## src/rtl/fg_rate_sequencer_if.sv

```systemverilog
// Host-side divide-ratio update channel for the function-generator rate sequencer.
// The host drives Div_Val/Div_Req. The sequencer answers with Div_Ack/Div_Err pulses.
interface fg_rate_sequencer_if #(
  parameter int unsigned DIV_W = 16
) ();

  logic [DIV_W-1:0] Div_Val;
  logic             Div_Req;
  logic             Div_Ack;
  logic             Div_Err;

  modport master (
    output Div_Val,
    output Div_Req,
    input  Div_Ack,
    input  Div_Err
  );

  modport slave (
    input  Div_Val,
    input  Div_Req,
    output Div_Ack,
    output Div_Err
  );

endinterface

```

## src/rtl/fg_rate_sequencer.sv

```systemverilog
// Run/stop and rate controller for function-generator sample timing.
// Emits Fg_En one cycle before Dac_En, once every active_div cycles.
// A new divide ratio is applied only on a period boundary.
module fg_rate_sequencer #(
  parameter int unsigned DIV_W       = 16,
  parameter int unsigned DEFAULT_DIV = 4,
  parameter int unsigned MIN_DIV     = 2
) (
  input  logic                     Fg_CLK,
  input  logic                     Fg_RESET,
  input  logic                     Start,
  input  logic                     Stop,
  fg_rate_sequencer_if.slave       div_if,
  output logic                     Fg_En,
  output logic                     Dac_En,
  output logic                     Busy
);

  typedef enum logic [1:0] {
    IDLE      = 2'd0,
    RUN       = 2'd1,
    STOP_PEND = 2'd2
  } state_e;

  state_e           state_q, state_d;
  logic [DIV_W-1:0] cnt_q, cnt_d;
  logic [DIV_W-1:0] active_div_q, active_div_d;
  logic [DIV_W-1:0] reload_val;
  logic             ack_q, ack_d;
  logic             err_q, err_d;
  logic             fg_en_q, fg_en_d;
  logic             dac_en_q, dac_en_d;
  logic             busy_q, busy_d;
  logic             period_end;
  logic             req_take;
  logic             div_ok;
  logic             resume;

  // Next-state, counter, ratio handshake and registered-output decode
  always_comb begin
    state_d      = state_q;
    cnt_d        = cnt_q;
    active_div_d = active_div_q;
    ack_d        = 1'b0;
    err_d        = 1'b0;
    fg_en_d      = 1'b0;
    dac_en_d     = 1'b0;
    busy_d       = 1'b0;

    period_end = (cnt_q == '0);
    resume     = Start && !Stop;
    div_ok     = (div_if.Div_Val >= DIV_W'(MIN_DIV));
    // A pending request is taken at any idle cycle, or on the last cycle of a period
    req_take   = div_if.Div_Req && !ack_q && ((state_q == IDLE) || period_end);

    if (req_take) begin
      ack_d = 1'b1;
      err_d = !div_ok;
      if (div_ok) begin
        active_div_d = div_if.Div_Val;
      end
    end

    reload_val = active_div_d - DIV_W'(1);

    case (state_q)
      IDLE: begin
        cnt_d = '0;
        if (resume) begin
          state_d = RUN;
          cnt_d   = reload_val;
        end
      end

      RUN: begin
        if (Stop) begin
          state_d = STOP_PEND;
        end
        cnt_d = period_end ? reload_val : (cnt_q - DIV_W'(1));
      end

      STOP_PEND: begin
        // Resume keeps counting so the strobe train has no gap
        if (resume) begin
          state_d = RUN;
          cnt_d   = period_end ? reload_val : (cnt_q - DIV_W'(1));
        end else if (period_end) begin
          state_d = IDLE;
          cnt_d   = '0;
        end else begin
          cnt_d   = cnt_q - DIV_W'(1);
        end
      end

      default: begin
        state_d = IDLE;
        cnt_d   = '0;
      end
    endcase

    busy_d   = (state_d != IDLE);
    fg_en_d  = busy_d && (cnt_d == DIV_W'(1));
    dac_en_d = busy_d && (cnt_d == '0);
  end

  // State and output registers; reset drops any in-flight request
  always_ff @(posedge Fg_CLK) begin
    if (Fg_RESET) begin
      state_q      <= IDLE;
      cnt_q        <= '0;
      active_div_q <= DIV_W'(DEFAULT_DIV);
      ack_q        <= 1'b0;
      err_q        <= 1'b0;
      fg_en_q      <= 1'b0;
      dac_en_q     <= 1'b0;
      busy_q       <= 1'b0;
    end else begin
      state_q      <= state_d;
      cnt_q        <= cnt_d;
      active_div_q <= active_div_d;
      ack_q        <= ack_d;
      err_q        <= err_d;
      fg_en_q      <= fg_en_d;
      dac_en_q     <= dac_en_d;
      busy_q       <= busy_d;
    end
  end

  assign Fg_En          = fg_en_q;
  assign Dac_En         = dac_en_q;
  assign Busy           = busy_q;
  assign div_if.Div_Ack = ack_q;
  assign div_if.Div_Err = err_q;

  // Strobes never overlap while the ratio is at least two
  a_strobe_excl : assert property (@(posedge Fg_CLK) disable iff (Fg_RESET)
    !(Fg_En && Dac_En));

  a_err_with_ack : assert property (@(posedge Fg_CLK) disable iff (Fg_RESET)
    div_if.Div_Err |-> div_if.Div_Ack);

  a_ack_single : assert property (@(posedge Fg_CLK) disable iff (Fg_RESET)
    div_if.Div_Ack |=> !div_if.Div_Ack);

endmodule
```

## src/flat_wrapper.sv

```systemverilog
// flat-port wrapper written by rule: the top's interface ports become plain ports
module fg_rate_sequencer_flat 
#(
  parameter int unsigned DIV_W       = 16,
  parameter int unsigned DEFAULT_DIV = 4,
  parameter int unsigned MIN_DIV     = 2
)
  (Fg_CLK, Fg_RESET, Start, Stop, Fg_En, Dac_En, Busy, div_if_Div_Val, div_if_Div_Req, div_if_Div_Ack, div_if_Div_Err);
  fg_rate_sequencer_if #(.DIV_W(DIV_W)) div_if_i ();
  input  logic Fg_CLK;
  input  logic Fg_RESET;
  input  logic Start;
  input  logic Stop;
  output logic Fg_En;
  output logic Dac_En;
  output logic Busy;
  input wire logic [$bits(div_if_i.Div_Val)-1:0] div_if_Div_Val;
  input wire logic [$bits(div_if_i.Div_Req)-1:0] div_if_Div_Req;
  output wire logic [$bits(div_if_i.Div_Ack)-1:0] div_if_Div_Ack;
  output wire logic [$bits(div_if_i.Div_Err)-1:0] div_if_Div_Err;
  assign div_if_i.Div_Val = div_if_Div_Val;
  assign div_if_i.Div_Req = div_if_Div_Req;
  assign div_if_Div_Ack = div_if_i.Div_Ack;
  assign div_if_Div_Err = div_if_i.Div_Err;
  fg_rate_sequencer #(.DIV_W(DIV_W), .DEFAULT_DIV(DEFAULT_DIV), .MIN_DIV(MIN_DIV)) u_core (.Fg_CLK(Fg_CLK), .Fg_RESET(Fg_RESET), .Start(Start), .Stop(Stop), .div_if(div_if_i), .Fg_En(Fg_En), .Dac_En(Dac_En), .Busy(Busy));
endmodule
```

## config.mk

```make
export PLATFORM = asap7
export DESIGN_NAME = fg_rate_sequencer_flat
export DESIGN_NICKNAME = d
export VERILOG_FILES = /design/src/rtl/fg_rate_sequencer_if.sv /design/src/rtl/fg_rate_sequencer.sv /design/src/flat_wrapper.sv
export SDC_FILE = /design/constraint.sdc
export NUM_CORES = 1
export LEC_CHECK = 0
export BUFFER_PORTS_ARGS = -buffer_cell BUFx2_ASAP7_75t_R
export CORE_MARGIN = 1.2
export CORE_UTILIZATION = 62
export CORNER = BC
export CTS_BUF_LIST = BUFx8_ASAP7_75t_R
export DETAILED_ROUTE_END_ITERATION = 8
export GPL_TIMING_DRIVEN = 0
export PLACE_DENSITY = 0.94
export SETUP_SLACK_MARGIN = 30.0
export SLEW_MARGIN = 20
export SYNTH_ARGS = -nofsm -noshare
export SYNTH_HDL_FRONTEND = slang
export SYNTH_SLANG_ARGS = --single-unit
```

## constraint.sdc

```tcl
# times in ps, capacitances in fF
create_clock -name Fg_CLK -period 445 [get_ports Fg_CLK]
set_input_delay 44.5 -clock Fg_CLK [delete_from_list [all_inputs] [get_ports Fg_CLK]]
set_output_delay 44.5 -clock Fg_CLK [all_outputs]
set_load 10 [all_outputs]
```

==> impl_metrics.csv, run 1 <==
group,metric,value,unit
die,rows,30,
route,postRouteAntennaNets,0,
worst_setup_path,path_max_fanout,10,
sta,fin_setup_tns,0,ps
synth,synth_nets,362,
global_routing,grt_overflow,0,
global_routing,grt_start_max_net_pins,14,
global_routing,grt_pass1_wl,1.472,mm
power_and_ir_drop,pwr-share-clk,0.173,
placement,globalplace.congestion,0.5813,
worst_setup_path,r2r_cells,13,
route,route.m3.wl,486,um
worst_setup_path,crit_path_end_kind,"flop",
power_and_ir_drop,switching_power,0.0002452,W
route,wl_m2,321,um
synth,ys_types,39,
power_and_ir_drop,powerDensity,12850,nW/um^2
clock_tree,h-tree-depth,2,
die,core_area,67.36,um^2
worst_setup_path,path_cells,"AND5x2 -> AND3x1 -> BUFx6f -> AO21x2 -> BUFx6f -> BUFx2 -> AND4x1 -> AO32x1 -> AND4x1 -> XNOR2x2 -> OAI22x1 -> AND5x2 -> AND5x2",
clock_tree,postCtsSetupRepairBufs,0,
placement,io_buffers,24,
route,post_drt_wl_per_cell,2.166,um
synth,synth_compound_area_frac,0.2503,
clock_tree,tritoncts,"built",
synth,syn-cell-area,43.58,um^2
worst_setup_path,worst-endpoint-required,476,ps
synth,synth_comb_area_leader,"simple AND/OR/NAND/NOR gates",
clock_tree,numCtsBuffers,5,
synth,synth-adder-area-share,0,
sta,drv_slew,0,
sta,grt_setup_unrepaired,"no",
sta,hold_violations,0,
die,ios,26,
clock_tree,clkTransAtPathRegs,15,ps
sta,fin_crit,376.7,ps
route,drcViolationCount,0,
clock_tree,cts_resized,0,
worst_setup_path,r2r_start,"u_core.cnt_q[3]",
layout,drive_above_1_share,0.3861,
flow_run,maxCapViolCount,0,
clock_tree,clk_latency,38,ps
route,wl_m4,105,um
worst_setup_path,rr_endpoint,"u_core.Dac_En",
clock_tree,clockRootBuffer,"BUFx8",
worst_setup_path,worst_path_most_repeated_cell,"AND5x2",
synth,synth-simple-area-share,0.3379,
layout,antenna_cells,0,
worst_setup_path,slowest_delay,48,ps
sta,fin_skew,2.913,ps
sta,setup_viol,0,
placement,dp_cells,425,
synth,synth_warnings,1,
route,via_per_inst,7.845,
route,firstDrtPassIters,3,
worst_setup_path,crit_slowest_cell,"DFFHQNx1",
worst_setup_path,crit_arrival,408,ps
power_and_ir_drop,seq_power_share,0.272,
worst_setup_path,worst_setup_path_start_kind,"flop",
route,drt-total-wl,938,um
route,vias,3397,
synth,synth_seq_cells,39,
worst_setup_path,worstSetupPathType,"flop to flop",
synth,netlist_top_cells_area,"DFFHQNx1 26%, XNOR2x2 7.0%, NOR2x1 5.6%",
synth,synth_top_area_share,0.2610,
layout,areaGrowthSynthToFinish,10.57,%
synth,synthFlopType,"DFFHQNx1",
die,die_width,10.78,um
layout,nNetsFinal,393,
clock_tree,clock_path_buffers,2,
global_routing,grt_usage,0.1007,
synth,synthXorXnorAreaFrac,0.08096,
clock_tree,holdBufCountCts,0,
route,drtIter0Drc,125,
global_routing,grt_pass1_vias,3103,
synth,seq_area_frac_synth,0.2610,
clock_tree,clock_sinks,39,
synth,syn_inst,341,
power_and_ir_drop,comb_power_share,0.555,
power_and_ir_drop,power_leakage,31.74,nW
min_path,min_path_type,"primary input to flop",
power_and_ir_drop,ir_drop,2.946,mV
synth,synth_area_per_cell,0.1278,um^2
die,die_h,10.78,um
layout,fin_cells,433,
synth,async_flop_share,0,
die,die-area,116.3,um^2
sta,tightestPinTransition,58.29,ps
worst_setup_path,setup.worst_path.start,"u_core.cnt_q[3]",
power_and_ir_drop,swShare,0.3959,
worst_setup_path,crit_end,"u_core.Dac_En",
status,status,"completed",
synth,yosys.area.top_type,"DFFHQNx1",
sta,clock.fmax,2.654,GHz
sta,min_period_over_period,0.8466,
die,start_util,0.6470,
placement,hpwl,743.7,um
sta,slew_headroom,0.8178,
power_and_ir_drop,internal-power,0.0003741,W
worst_setup_path,ff2ff_setup_slack,68,ps
==> worst min path at each step <==
stage / start / cells past startpoint / end / slack [ps]
4_1_cts: Fg_RESET / 2 / u_core.cnt_q[0] / 23
2_1_floorplan: div_if_Div_Val[5] / 2 / u_core.active_div_q[5] / 50
3_3_place_gp: u_core.active_div_q[9] / 2 / u_core.active_div_q[9] / 53
6_report: Fg_RESET / 2 / u_core.cnt_q[0] / 21
3_5_place_dp: u_core.active_div_q[9] / 2 / u_core.active_div_q[9] / 54
5_1_grt: Fg_RESET / 2 / u_core.cnt_q[0] / 23
==> cell usage after synthesis (all sizes together) (10+ instances only) <==
cell type	n
DFFHQN	39
INV	32
NOR2	28
AND2	24
NAND2	20
XNOR2	19
BUF	17
AND3	16
OA21	16
AO21	15
AOI22	14
AND4	12
AO32	11
OR3	10
==> final cells by class <==
cell class,count,area (um^2)
Inverter,32,1.400
Fill cell,325,19.17
Timing Repair Buffer,24,1.750
Tap cell,60,1.750
Clock inverter,3,0.2333
Buffer,17,1.648
Clock buffer,5,0.8748
Multi-Input combinational cell,253,29.16
Sequential cell,39,11.37
==> power groups by stage <==
stage	sequential [W]	clock [W]	combinational, W
after global placement	0.000172	0	0.000335
final	0.000168	0.000107	0.000344
after detailed placement	0.000173	0	0.000338
after CTS	0.000168	0.000107	0.000340
after global routing	0.000169	0.000111	0.000354
after floorplan	0.000171	0	0.000301
==> kinds of logic (layout without fill, tap and decap cells) <==
group                     after synthesis  after routing
AOI/OAI and AO/OA                      88             88
buffers and inverters                  49             81
and+or+nand+nor                       143            143
xor gates and xnor gates               22             22
DFF                                    39             39
==> critical path: cells and delay by family (launching register included) <==
family	cells	cell delay (ps)
buf+inv	3	58
compound gates	3	56
xor+xnor	1	28
simple gates	6	172
flops	1	48
==> flip-flops by register name, indices dropped and copies added, names as in the netlist <==
signal and count:
u_core.active_div_q 16, u_core.cnt_q 16, u_core.state_q 2, u_core.Busy 1, u_core.Dac_En 1, u_core.Fg_En 1, u_core.div_if.Div_Ack 1, u_core.div_if.Div_Err 1
==> cell usage in the layout (no fill, tap or decap), types with 2 or more instances in the layout <==
master    netlist  final
NAND3x1         4      4
OR4x1           8      8
AO32x1         11     11
AO33x2          3      3
BUFx8           0      5
OAI21x1         3      3
NAND2x1        19     19
BUFx2           9     33
AO221x1         4      4
OA31x2          4      4
OR3x1          10     10
INVx1          32     32
AND2x2         24     24
AND3x1         14     14
AND5x1          4      4
AO22x1          3      3
BUFx5           2      2
AO21x1         14     14
XNOR2x2        19     19
OR2x2           9      9
AND3x4          2      2
XOR2x2          3      3
INVx3           0      2
AND4x2          2      2
BUFx6f          4      4
OA211x2         5      5
NOR2x1         28     28
BUFx3           2      2
AND4x1         10     10
AOI21x1         7      7
AOI22x1        14     14
AND5x2          5      5
OA21x2         16     16
NOR3x1          2      2
DFFHQNx1       39     39
==> through the flow <==
step	utilization	total power (W)	setup slack (ps)	hold WS, ps	area [um^2]
final	0.7154	0.0006194	68.26	21.40	48.19
after global routing	0.7154	0.0006346	62.28	23.13	48.19
after CTS	0.7154	0.0006151	73.51	22.66	48.19
after detailed placement	0.6989	0.0005106	68.24	53.57	47.08
after global placement	0.6989	0.0005070	71.76	53.36	47.08
after floorplan	-	0.0004724	89.18	49.71	43.58
==> layer usage <==
metal / GRT usage / part of all wire / vias up
M3: 0.2184 / 0.52 / 245
M5: 0.02132 / 0.027 / 0
M4: 0.02729 / 0.11 / 25
M7: 0 / 0 / -
M6: 0 / 0 / 0
M2: 0.2163 / 0.34 / 1833
M1: - / - / 1294
Note: power is estimated with default switching activity, not from simulation.
==> inputs of run 2 (changes only) <==
--- a/config.mk
+++ b/config.mk
@@ -5,6 +5,7 @@
 export SDC_FILE = /design/constraint.sdc
 export NUM_CORES = 1
 export LEC_CHECK = 0
+export ABC_AREA = 1
 export BUFFER_PORTS_ARGS = -buffer_cell BUFx2_ASAP7_75t_R
 export CORE_MARGIN = 1.2
 export CORE_UTILIZATION = 62
==> constraint.sdc (replaced) <==
# times in ps, capacitances in fF
create_clock -name Fg_CLK -period 364 [get_ports Fg_CLK]
set_input_delay 36.4 -clock Fg_CLK [delete_from_list [all_inputs] [get_ports Fg_CLK]]
set_output_delay 36.4 -clock Fg_CLK [all_outputs]
set_load 10 [all_outputs]
==> run 2 against run 1 <==
Compared with the run above:
- routed wire length fell by 8.2%
- sequential share of layout area fell by 0.84 points
- critical path depth up 5
- sequential power grew 11%
- sequential cell count unchanged
- power fell by 9.0%
- combinational power down 26%
- fmax up 15%
- clock power rose by 15%
==> impl_metrics.csv, run 2 <==
group,metric,value,unit
status,status,"completed",
sta,setup_viol,0,
layout,drive_above_1_share,0.3183,
worst_setup_path,crit_arrival,364,ps
global_routing,busiest_layer,"M2",
sta,slew_headroom,0.8531,
layout,antenna_cells,0,
sta,tightestPinTransition,46.99,ps
sta,fin_setup_tns,0,ps
synth,synth-adder-area-share,0,
min_path,worstHoldStart,"Fg_RESET",
min_path,min_path_type,"primary input to flop",
worst_setup_path,crit_end,"u_core.Dac_En",
power_and_ir_drop,internal-power,0.0003488,W
flow_run,maxCapViolCount,0,
clock_tree,tritoncts,"built",
global_routing,grt_overflow,0,
sta,setup_slack,36.32,ps
worst_setup_path,path_cells,"NAND2x2 -> NOR2x2 -> NAND2x2 -> OAI21x1 -> NAND2x2 -> INVx6 -> BUFx3 -> AOI21x1 -> NAND2x2 -> NOR2x2 -> NAND3x1 -> INVx2 -> NAND2x1 -> AOI21x1 -> NAND3x1 -> NOR2x1 -> NAND2x2 -> NOR2x1",
synth,synth_top_area_share,0.2636,
clock_tree,h-tree-depth,2,
layout,final_cell_mix,"59 x NOR2x1, 48 x INVx1, 39 x NAND2x1, 39 x DFFHQNx1, 32 x AOI21x1",
clock_tree,clock_path_buffers,2,
die,start_util,0.6447,
route,drt-total-wl,861,um
synth,async_flop_share,0,
worst_setup_path,worst-endpoint-required,400,ps
sta,min_period_over_period,0.9002,
power_and_ir_drop,swShare,0.3808,
synth,ys_types,31,
worst_setup_path,rr_endpoint,"u_core.Dac_En",
worst_setup_path,r2r_start,"u_core.cnt_q[0]",
power_and_ir_drop,power_leakage,32.14,nW
clock_tree,holdBufCountCts,0,
die,die_h,10.74,um
worst_setup_path,worstSetupPathType,"flop to flop",
global_routing,grt_usage,0.08727,
synth,synthFlopType,"DFFHQNx1",
global_routing,grt_pass1_vias,2893,
layout,nNetsFinal,441,
synth,syn-cell-area,43.14,um^2
synth,netlist_top_cells_area,"DFFHQNx1 26%, NOR2x1 12%, AOI21x1 8.7%",
die,ios,26,
layout,final_util,0.7466,
power_and_ir_drop,seq_power_share,0.332,
power_and_ir_drop,pwr-share-clk,0.219,
synth,synth_compound_area_frac,0.2281,
route,via_per_inst,6.636,
global_routing,grt_start_max_net_pins,13,
clock_tree,clkTransAtPathRegs,13,ps
power_and_ir_drop,ir_drop,3.148,mV
power_and_ir_drop,comb_power_share,0.449,
synth,seq_area_frac_synth,0.2636,
clock_tree,clock_sinks,39,
worst_setup_path,crit_path_end_kind,"flop",
global_routing,grt_pass1_wl,1.277,mm
clock_tree,clk_latency,37,ps
route,drtIter0Drc,74,
die,die-area,115.4,um^2
synth,synthXorXnorAreaFrac,0.04123,
worst_setup_path,ff2ff_setup_slack,36,ps
global_routing,grtUsagem3,0.1838,
route,post_drt_wl_per_cell,1.790,um
worst_setup_path,worst_path_most_repeated_cell,"NAND2x2",
sta,clock.fmax,3.052,GHz
route,vias,3192,
die,rows,30,
synth,synth_area_per_cell,0.1182,um^2
sta,hold_violations,0,
synth,yosys-top-cells-count,"60 x NOR2x1, 48 x INVx1, 40 x NAND2x1",
clock_tree,clockRootBuffer,"BUFx8",
synth,synth-simple-area-share,0.3829,
sta,drv_slew,0,
route,postRouteAntennaNets,0,
synth,syn_inst,365,
synth,synth_comb_area_leader,"simple AND/OR/NAND/NOR gates",
die,die_width,10.74,um
worst_setup_path,setup.worst_path.start,"u_core.cnt_q[0]",
layout,largest_registers,"u_core.active_div_q x16, u_core.cnt_q x16, u_core.state_q x2",
clock_tree,numCtsBuffers,5,
route,firstDrtPassIters,3,
sta,fin_crit,327.7,ps
synth,synth_most_common_cell,"NOR2x1",
power_and_ir_drop,switching_power,0.0002146,W
route,drcViolationCount,0,
placement,dp_slack,16.57,ps
synth,yosys.area.top_type,"DFFHQNx1",
synth,synth_warnings,1,
placement,io_buffers,24,
synth,synth_nets,386,
placement,globalplace.congestion,0.5897,
worst_setup_path,slowest_delay,48,ps
power_and_ir_drop,powerDensity,11280,nW/um^2
worst_setup_path,path_max_fanout,7,
global_routing,grt_util_m2,0.1886,
worst_setup_path,crit_slowest_cell,"DFFHQNx1",
worst_setup_path,r2r_cells,18,
global_routing,grt_util_m4,0.01676,
power_and_ir_drop,finalPower,0.0005634,W
placement,hpwl,635.4,um
die,core_area,66.92,um^2
synth,synth_seq_cells,39,
sta,fin_skew,2.570,ps
sta,grt_setup_unrepaired,"no",
layout,areaGrowthSynthToFinish,15.82,%
layout,layout_commonest_cell,"NOR2x1",
worst_setup_path,worst_setup_path_start_kind,"flop",
## run 2: cells by family after synthesis
family	count (synthesis)
AND/OR/NAND/NOR	164
XOR/XNOR	11
AO/OA/AOI/OAI	89
buffers and inverters	62
flip-flops	39
## run 2: per-layer routing
metal / routed length [um] / up-vias
M7: 0 / -
M6: 0 / 0
M5: 33 / 0
M4: 79 / 30
M3: 458 / 193
M2: 289 / 1713
M1: - / 1256
## run 2: worst min-delay path by stage
stage                     cells past startpoint                      to  slack (ps)
after global placement                        3  u_core.active_div_q[2]          44
final                                         2         u_core.cnt_q[8]          10
after global routing                          2         u_core.cnt_q[8]           9
after floorplan                               2  u_core.active_div_q[2]          43
after detailed placement                      3  u_core.active_div_q[2]          45
after CTS                                     2         u_core.cnt_q[8]           8
## run 2: power by group through the flow
stage,logic (W),registers (W),clock network (W)
global route,0.000262,0.000188,0.000128
CTS,0.000225,0.000187,0.000123
global placement,0.000220,0.000192,0
finish,0.000253,0.000187,0.000123
detailed placement,0.000223,0.000192,0
floorplan,0.000200,0.000191,0
## run 2: area by class of cell
cell class	count	area, um^2
multi-input cells	264	28.26
fillers	286	16.96
flip-flops and latches	39	11.37
clock buffers	5	0.8748
inverters	53	2.493
repair buffers	48	3.907
clock inverters	3	0.1750
plain buffers	9	1.137
well taps	60	1.750
## run 2: metrics by stage
step / instances / hold slack, ps / area (um^2)
after floorplan: 365 / 42.66 / 43.14
after global routing: 481 / 9.225 / 49.97
final: 481 / 9.710 / 49.97
after CTS: 458 / 8.248 / 47.78
after global placement: 449 / 43.74 / 46.64
after detailed placement: 449 / 45.30 / 46.64
## run 2: worst max-delay path, delay by kind of cell, from the launching register on
family                 cells  cell delay (ps)
AOI/OAI and AO/OA          3               54
DFF                        1               48
and+or+nand+nor           12              183
buffers and inverters      3               34
## run 2: what timing repair did
action / CTS / global route
pin swaps: 1 / 19
endpoints found under the setup margin: 2 / 2
setup buffers: 1 / 23
gates resized for setup: 0 / 2
==> inputs of run 3 (changes only) <==
--- a/config.mk
+++ b/config.mk
@@ -7,13 +7,16 @@
 export LEC_CHECK = 0
 export ABC_AREA = 1
 export BUFFER_PORTS_ARGS = -buffer_cell BUFx2_ASAP7_75t_R
+export CELL_PAD_IN_SITES_DETAIL_PLACEMENT = 0
+export CELL_PAD_IN_SITES_GLOBAL_PLACEMENT = 2
 export CORE_MARGIN = 1.2
-export CORE_UTILIZATION = 62
+export CORE_UTILIZATION = 40
 export CORNER = BC
 export CTS_BUF_LIST = BUFx8_ASAP7_75t_R
 export DETAILED_ROUTE_END_ITERATION = 8
 export GPL_TIMING_DRIVEN = 0
-export PLACE_DENSITY = 0.94
+export HOLD_SLACK_MARGIN = 2.0
+export PLACE_DENSITY = 0.93
 export SETUP_SLACK_MARGIN = 30.0
 export SLEW_MARGIN = 20
 export SYNTH_ARGS = -nofsm -noshare
==> run 3 against run 2 <==
Compared with the run above:
- clock skew is 0.17 ps lower
- via count fell by 5.4%
- sequential power about the same
- fmax increased by 0.18%
- clock-buffer cell count is the same
- combinational power about the same
- worst hold slack got worse by 1.1 ps
- utilization shrank 25 points
- register-to-register slack is essentially flat
- routed wire length decreased by 3.0%
- die area increased by 42%
- critical path type unchanged
- critical endpoint unchanged
- largest cell class unchanged
- largest power group unchanged
==> impl_metrics.csv, run 3 (synthesis results as in run 2) <==
group,metric,value,unit
placement,globalplace.congestion,0.5599,
clock_tree,tritoncts,"built",
sta,fin_crit,327.1,ps
power_and_ir_drop,powerDensity,11110,nW/um^2
worst_setup_path,worst-endpoint-required,400,ps
power_and_ir_drop,ir_drop,4.561,mV
clock_tree,clock_sinks,39,
status,status,"completed",
sta,drv_slew,0,
min_path,worstHoldStart,"Fg_RESET",
sta,clock.fmax,3.057,GHz
route,wl_m4,40,um
global_routing,grt_pass1_vias,2896,
power_and_ir_drop,internal-power,0.0003497,W
worst_setup_path,crit_path_end_kind,"flop",
route,drcViolationCount,0,
worst_setup_path,crit_slowest_cell,"DFFHQNx1",
worst_setup_path,ff2ff_setup_slack,37,ps
power_and_ir_drop,comb_power_share,0.447,
worst_setup_path,path_cells,"NAND2x1 -> NOR2x2 -> NAND2x2 -> OAI21x1 -> NAND2x2 -> INVx6 -> BUFx3 -> AOI21x1 -> NAND2x2 -> NOR2x2 -> BUFx3 -> NAND3x1 -> NAND2x1 -> OAI21x1 -> NAND3x1 -> NOR2x1 -> NAND2x2 -> NOR2x1",
route,drt-total-wl,835,um
global_routing,grt_start_max_net_pins,13,
placement,dp_slack,10.94,ps
clock_tree,clockRootBuffer,"BUFx8",
power_and_ir_drop,power_leakage,32.70,nW
route,post_drt_wl_per_cell,1.670,um
clock_tree,clock_path_buffers,2,
die,ios,26,
global_routing,grt_overflow,0,
route,firstDrtPassIters,2,
global_routing,grt_pass1_wl,1.319,mm
die,rows,37,
worst_setup_path,slowest_delay,44,ps
route,postRouteAntennaNets,0,
clock_tree,holdBufCountCts,0,
route,via_per_inst,6.040,
placement,hpwl,664.1,um
route,highest_layer,"M5",
route,vias,3020,
sta,grt_setup_unrepaired,"yes",
die,die-area,163.5,um^2
worst_setup_path,cp.buffers_inverters,3,
die,die_width,12.79,um
sta,fin_skew,2.400,ps
worst_setup_path,setup.worst_path.start,"u_core.cnt_q[4]",
layout,drive_above_1_share,0.3239,
min_path,min_path_type,"primary input to flop",
clock_tree,numCtsBuffers,5,
layout,layout_commonest_cell,"NOR2x1",
layout,antenna_cells,0,
worst_setup_path,crit_arrival,363,ps
power_and_ir_drop,seq_power_share,0.330,
worst_setup_path,worst_setup_path_start_kind,"flop",
power_and_ir_drop,swShare,0.3809,
power_and_ir_drop,pwr-share-clk,0.222,
sta,hold_violations,0,
flow_run,maxCapViolCount,0,
sta,slew_headroom,0.8292,
die,start_util,0.4187,
sta,setup_viol,0,
worst_setup_path,worst_path_most_repeated_cell,"NAND2x2",
clock_tree,clkTransAtPathRegs,12,ps
layout,largest_registers,"u_core.active_div_q x16, u_core.cnt_q x16, u_core.state_q x2",
sta,fin_setup_tns,0,ps
sta,tightestPinTransition,54.66,ps
die,core_area,103.0,um^2
clock_tree,clk_latency,37,ps
route,drtIter0Drc,39,
clock_tree,h-tree-depth,2,
layout,final_util,0.4934,
placement,io_buffers,24,
die,die_h,12.79,um
worst_setup_path,r2r_start,"u_core.cnt_q[4]",
sta,setup_slack,36.90,ps
sta,min_period_over_period,0.8986,
worst_setup_path,crit_family,"simple AND/OR/NAND/NOR gates",
power_and_ir_drop,switching_power,0.0002152,W
worst_setup_path,worstSetupPathType,"flop to flop",
layout,final_cell_mix,"60 x NOR2x1, 49 x INVx1, 39 x NAND2x1, 39 x DFFHQNx1, 32 x AOI21x1",
route,wl_m2,373,um
worst_setup_path,path_max_fanout,7,
global_routing,grt_usage,0.06221,
layout,nNetsFinal,446,
route,route.m3.wl,390,um
layout,areaGrowthSynthToFinish,17.84,%
-- run 3: power groups by stage --
stage / Combinational [W] / Sequential, W / Clock [W]
2_1_floorplan: 0.000200 / 0.000191 / 0
3_3_place_gp: 0.000223 / 0.000192 / 0
3_5_place_dp: 0.000225 / 0.000192 / 0
4_1_cts: 0.000227 / 0.000187 / 0.000127
5_1_grt: 0.000264 / 0.000187 / 0.000132
6_report: 0.000253 / 0.000187 / 0.000126
-- run 3: final cells by class --
cell class	count	area, um^2
buffer	9	1.137
clock buffer	5	0.8748
clock inverter	3	0.1895
fill	567	52.20
inverter	53	2.493
multi-input combinational	264	28.33
sequential	39	11.37
tap	74	2.158
timing repair buffer	53	4.287
-- run 3: worst paths after layout --
check	endpoint	cells after the start
hold / removal	u_core.cnt_q[8]	2
setup / recovery	u_core.Dac_En	18
hold reg to reg	u_core.active_div_q[2]	3
setup reg to reg	u_core.Dac_En	18
-- run 3: metal layers --
metal | vias to the layer above | GRT usage
M1 | 1264 | -
M2 | 1635 | 0.1501
M3 | 92 | 0.1212
M4 | 29 | 0.01088
M5 | 0 | 0.02016
M6 | 0 | 0
M7 | - | 0
-- run 3: what timing repair did --
action,4_1_cts,5_1_grt
gates cloned,0,2
gates resized for setup,0,2
setup buffers,3,24
pin swaps,2,22
endpoints found under the setup margin,2,2
-- run 3: stage by stage --
step	hold WS [ps]	power [W]	area [um^2]	instances
finish	8.639	0.0005649	50.84	500
global route	8.839	0.0005828	50.84	500
CTS	7.851	0.0005412	48.38	474
detailed placement	44.10	0.0004169	47.05	463
global placement	43.85	0.0004154	47.05	463
floorplan	42.66	0.0003910	43.14	365
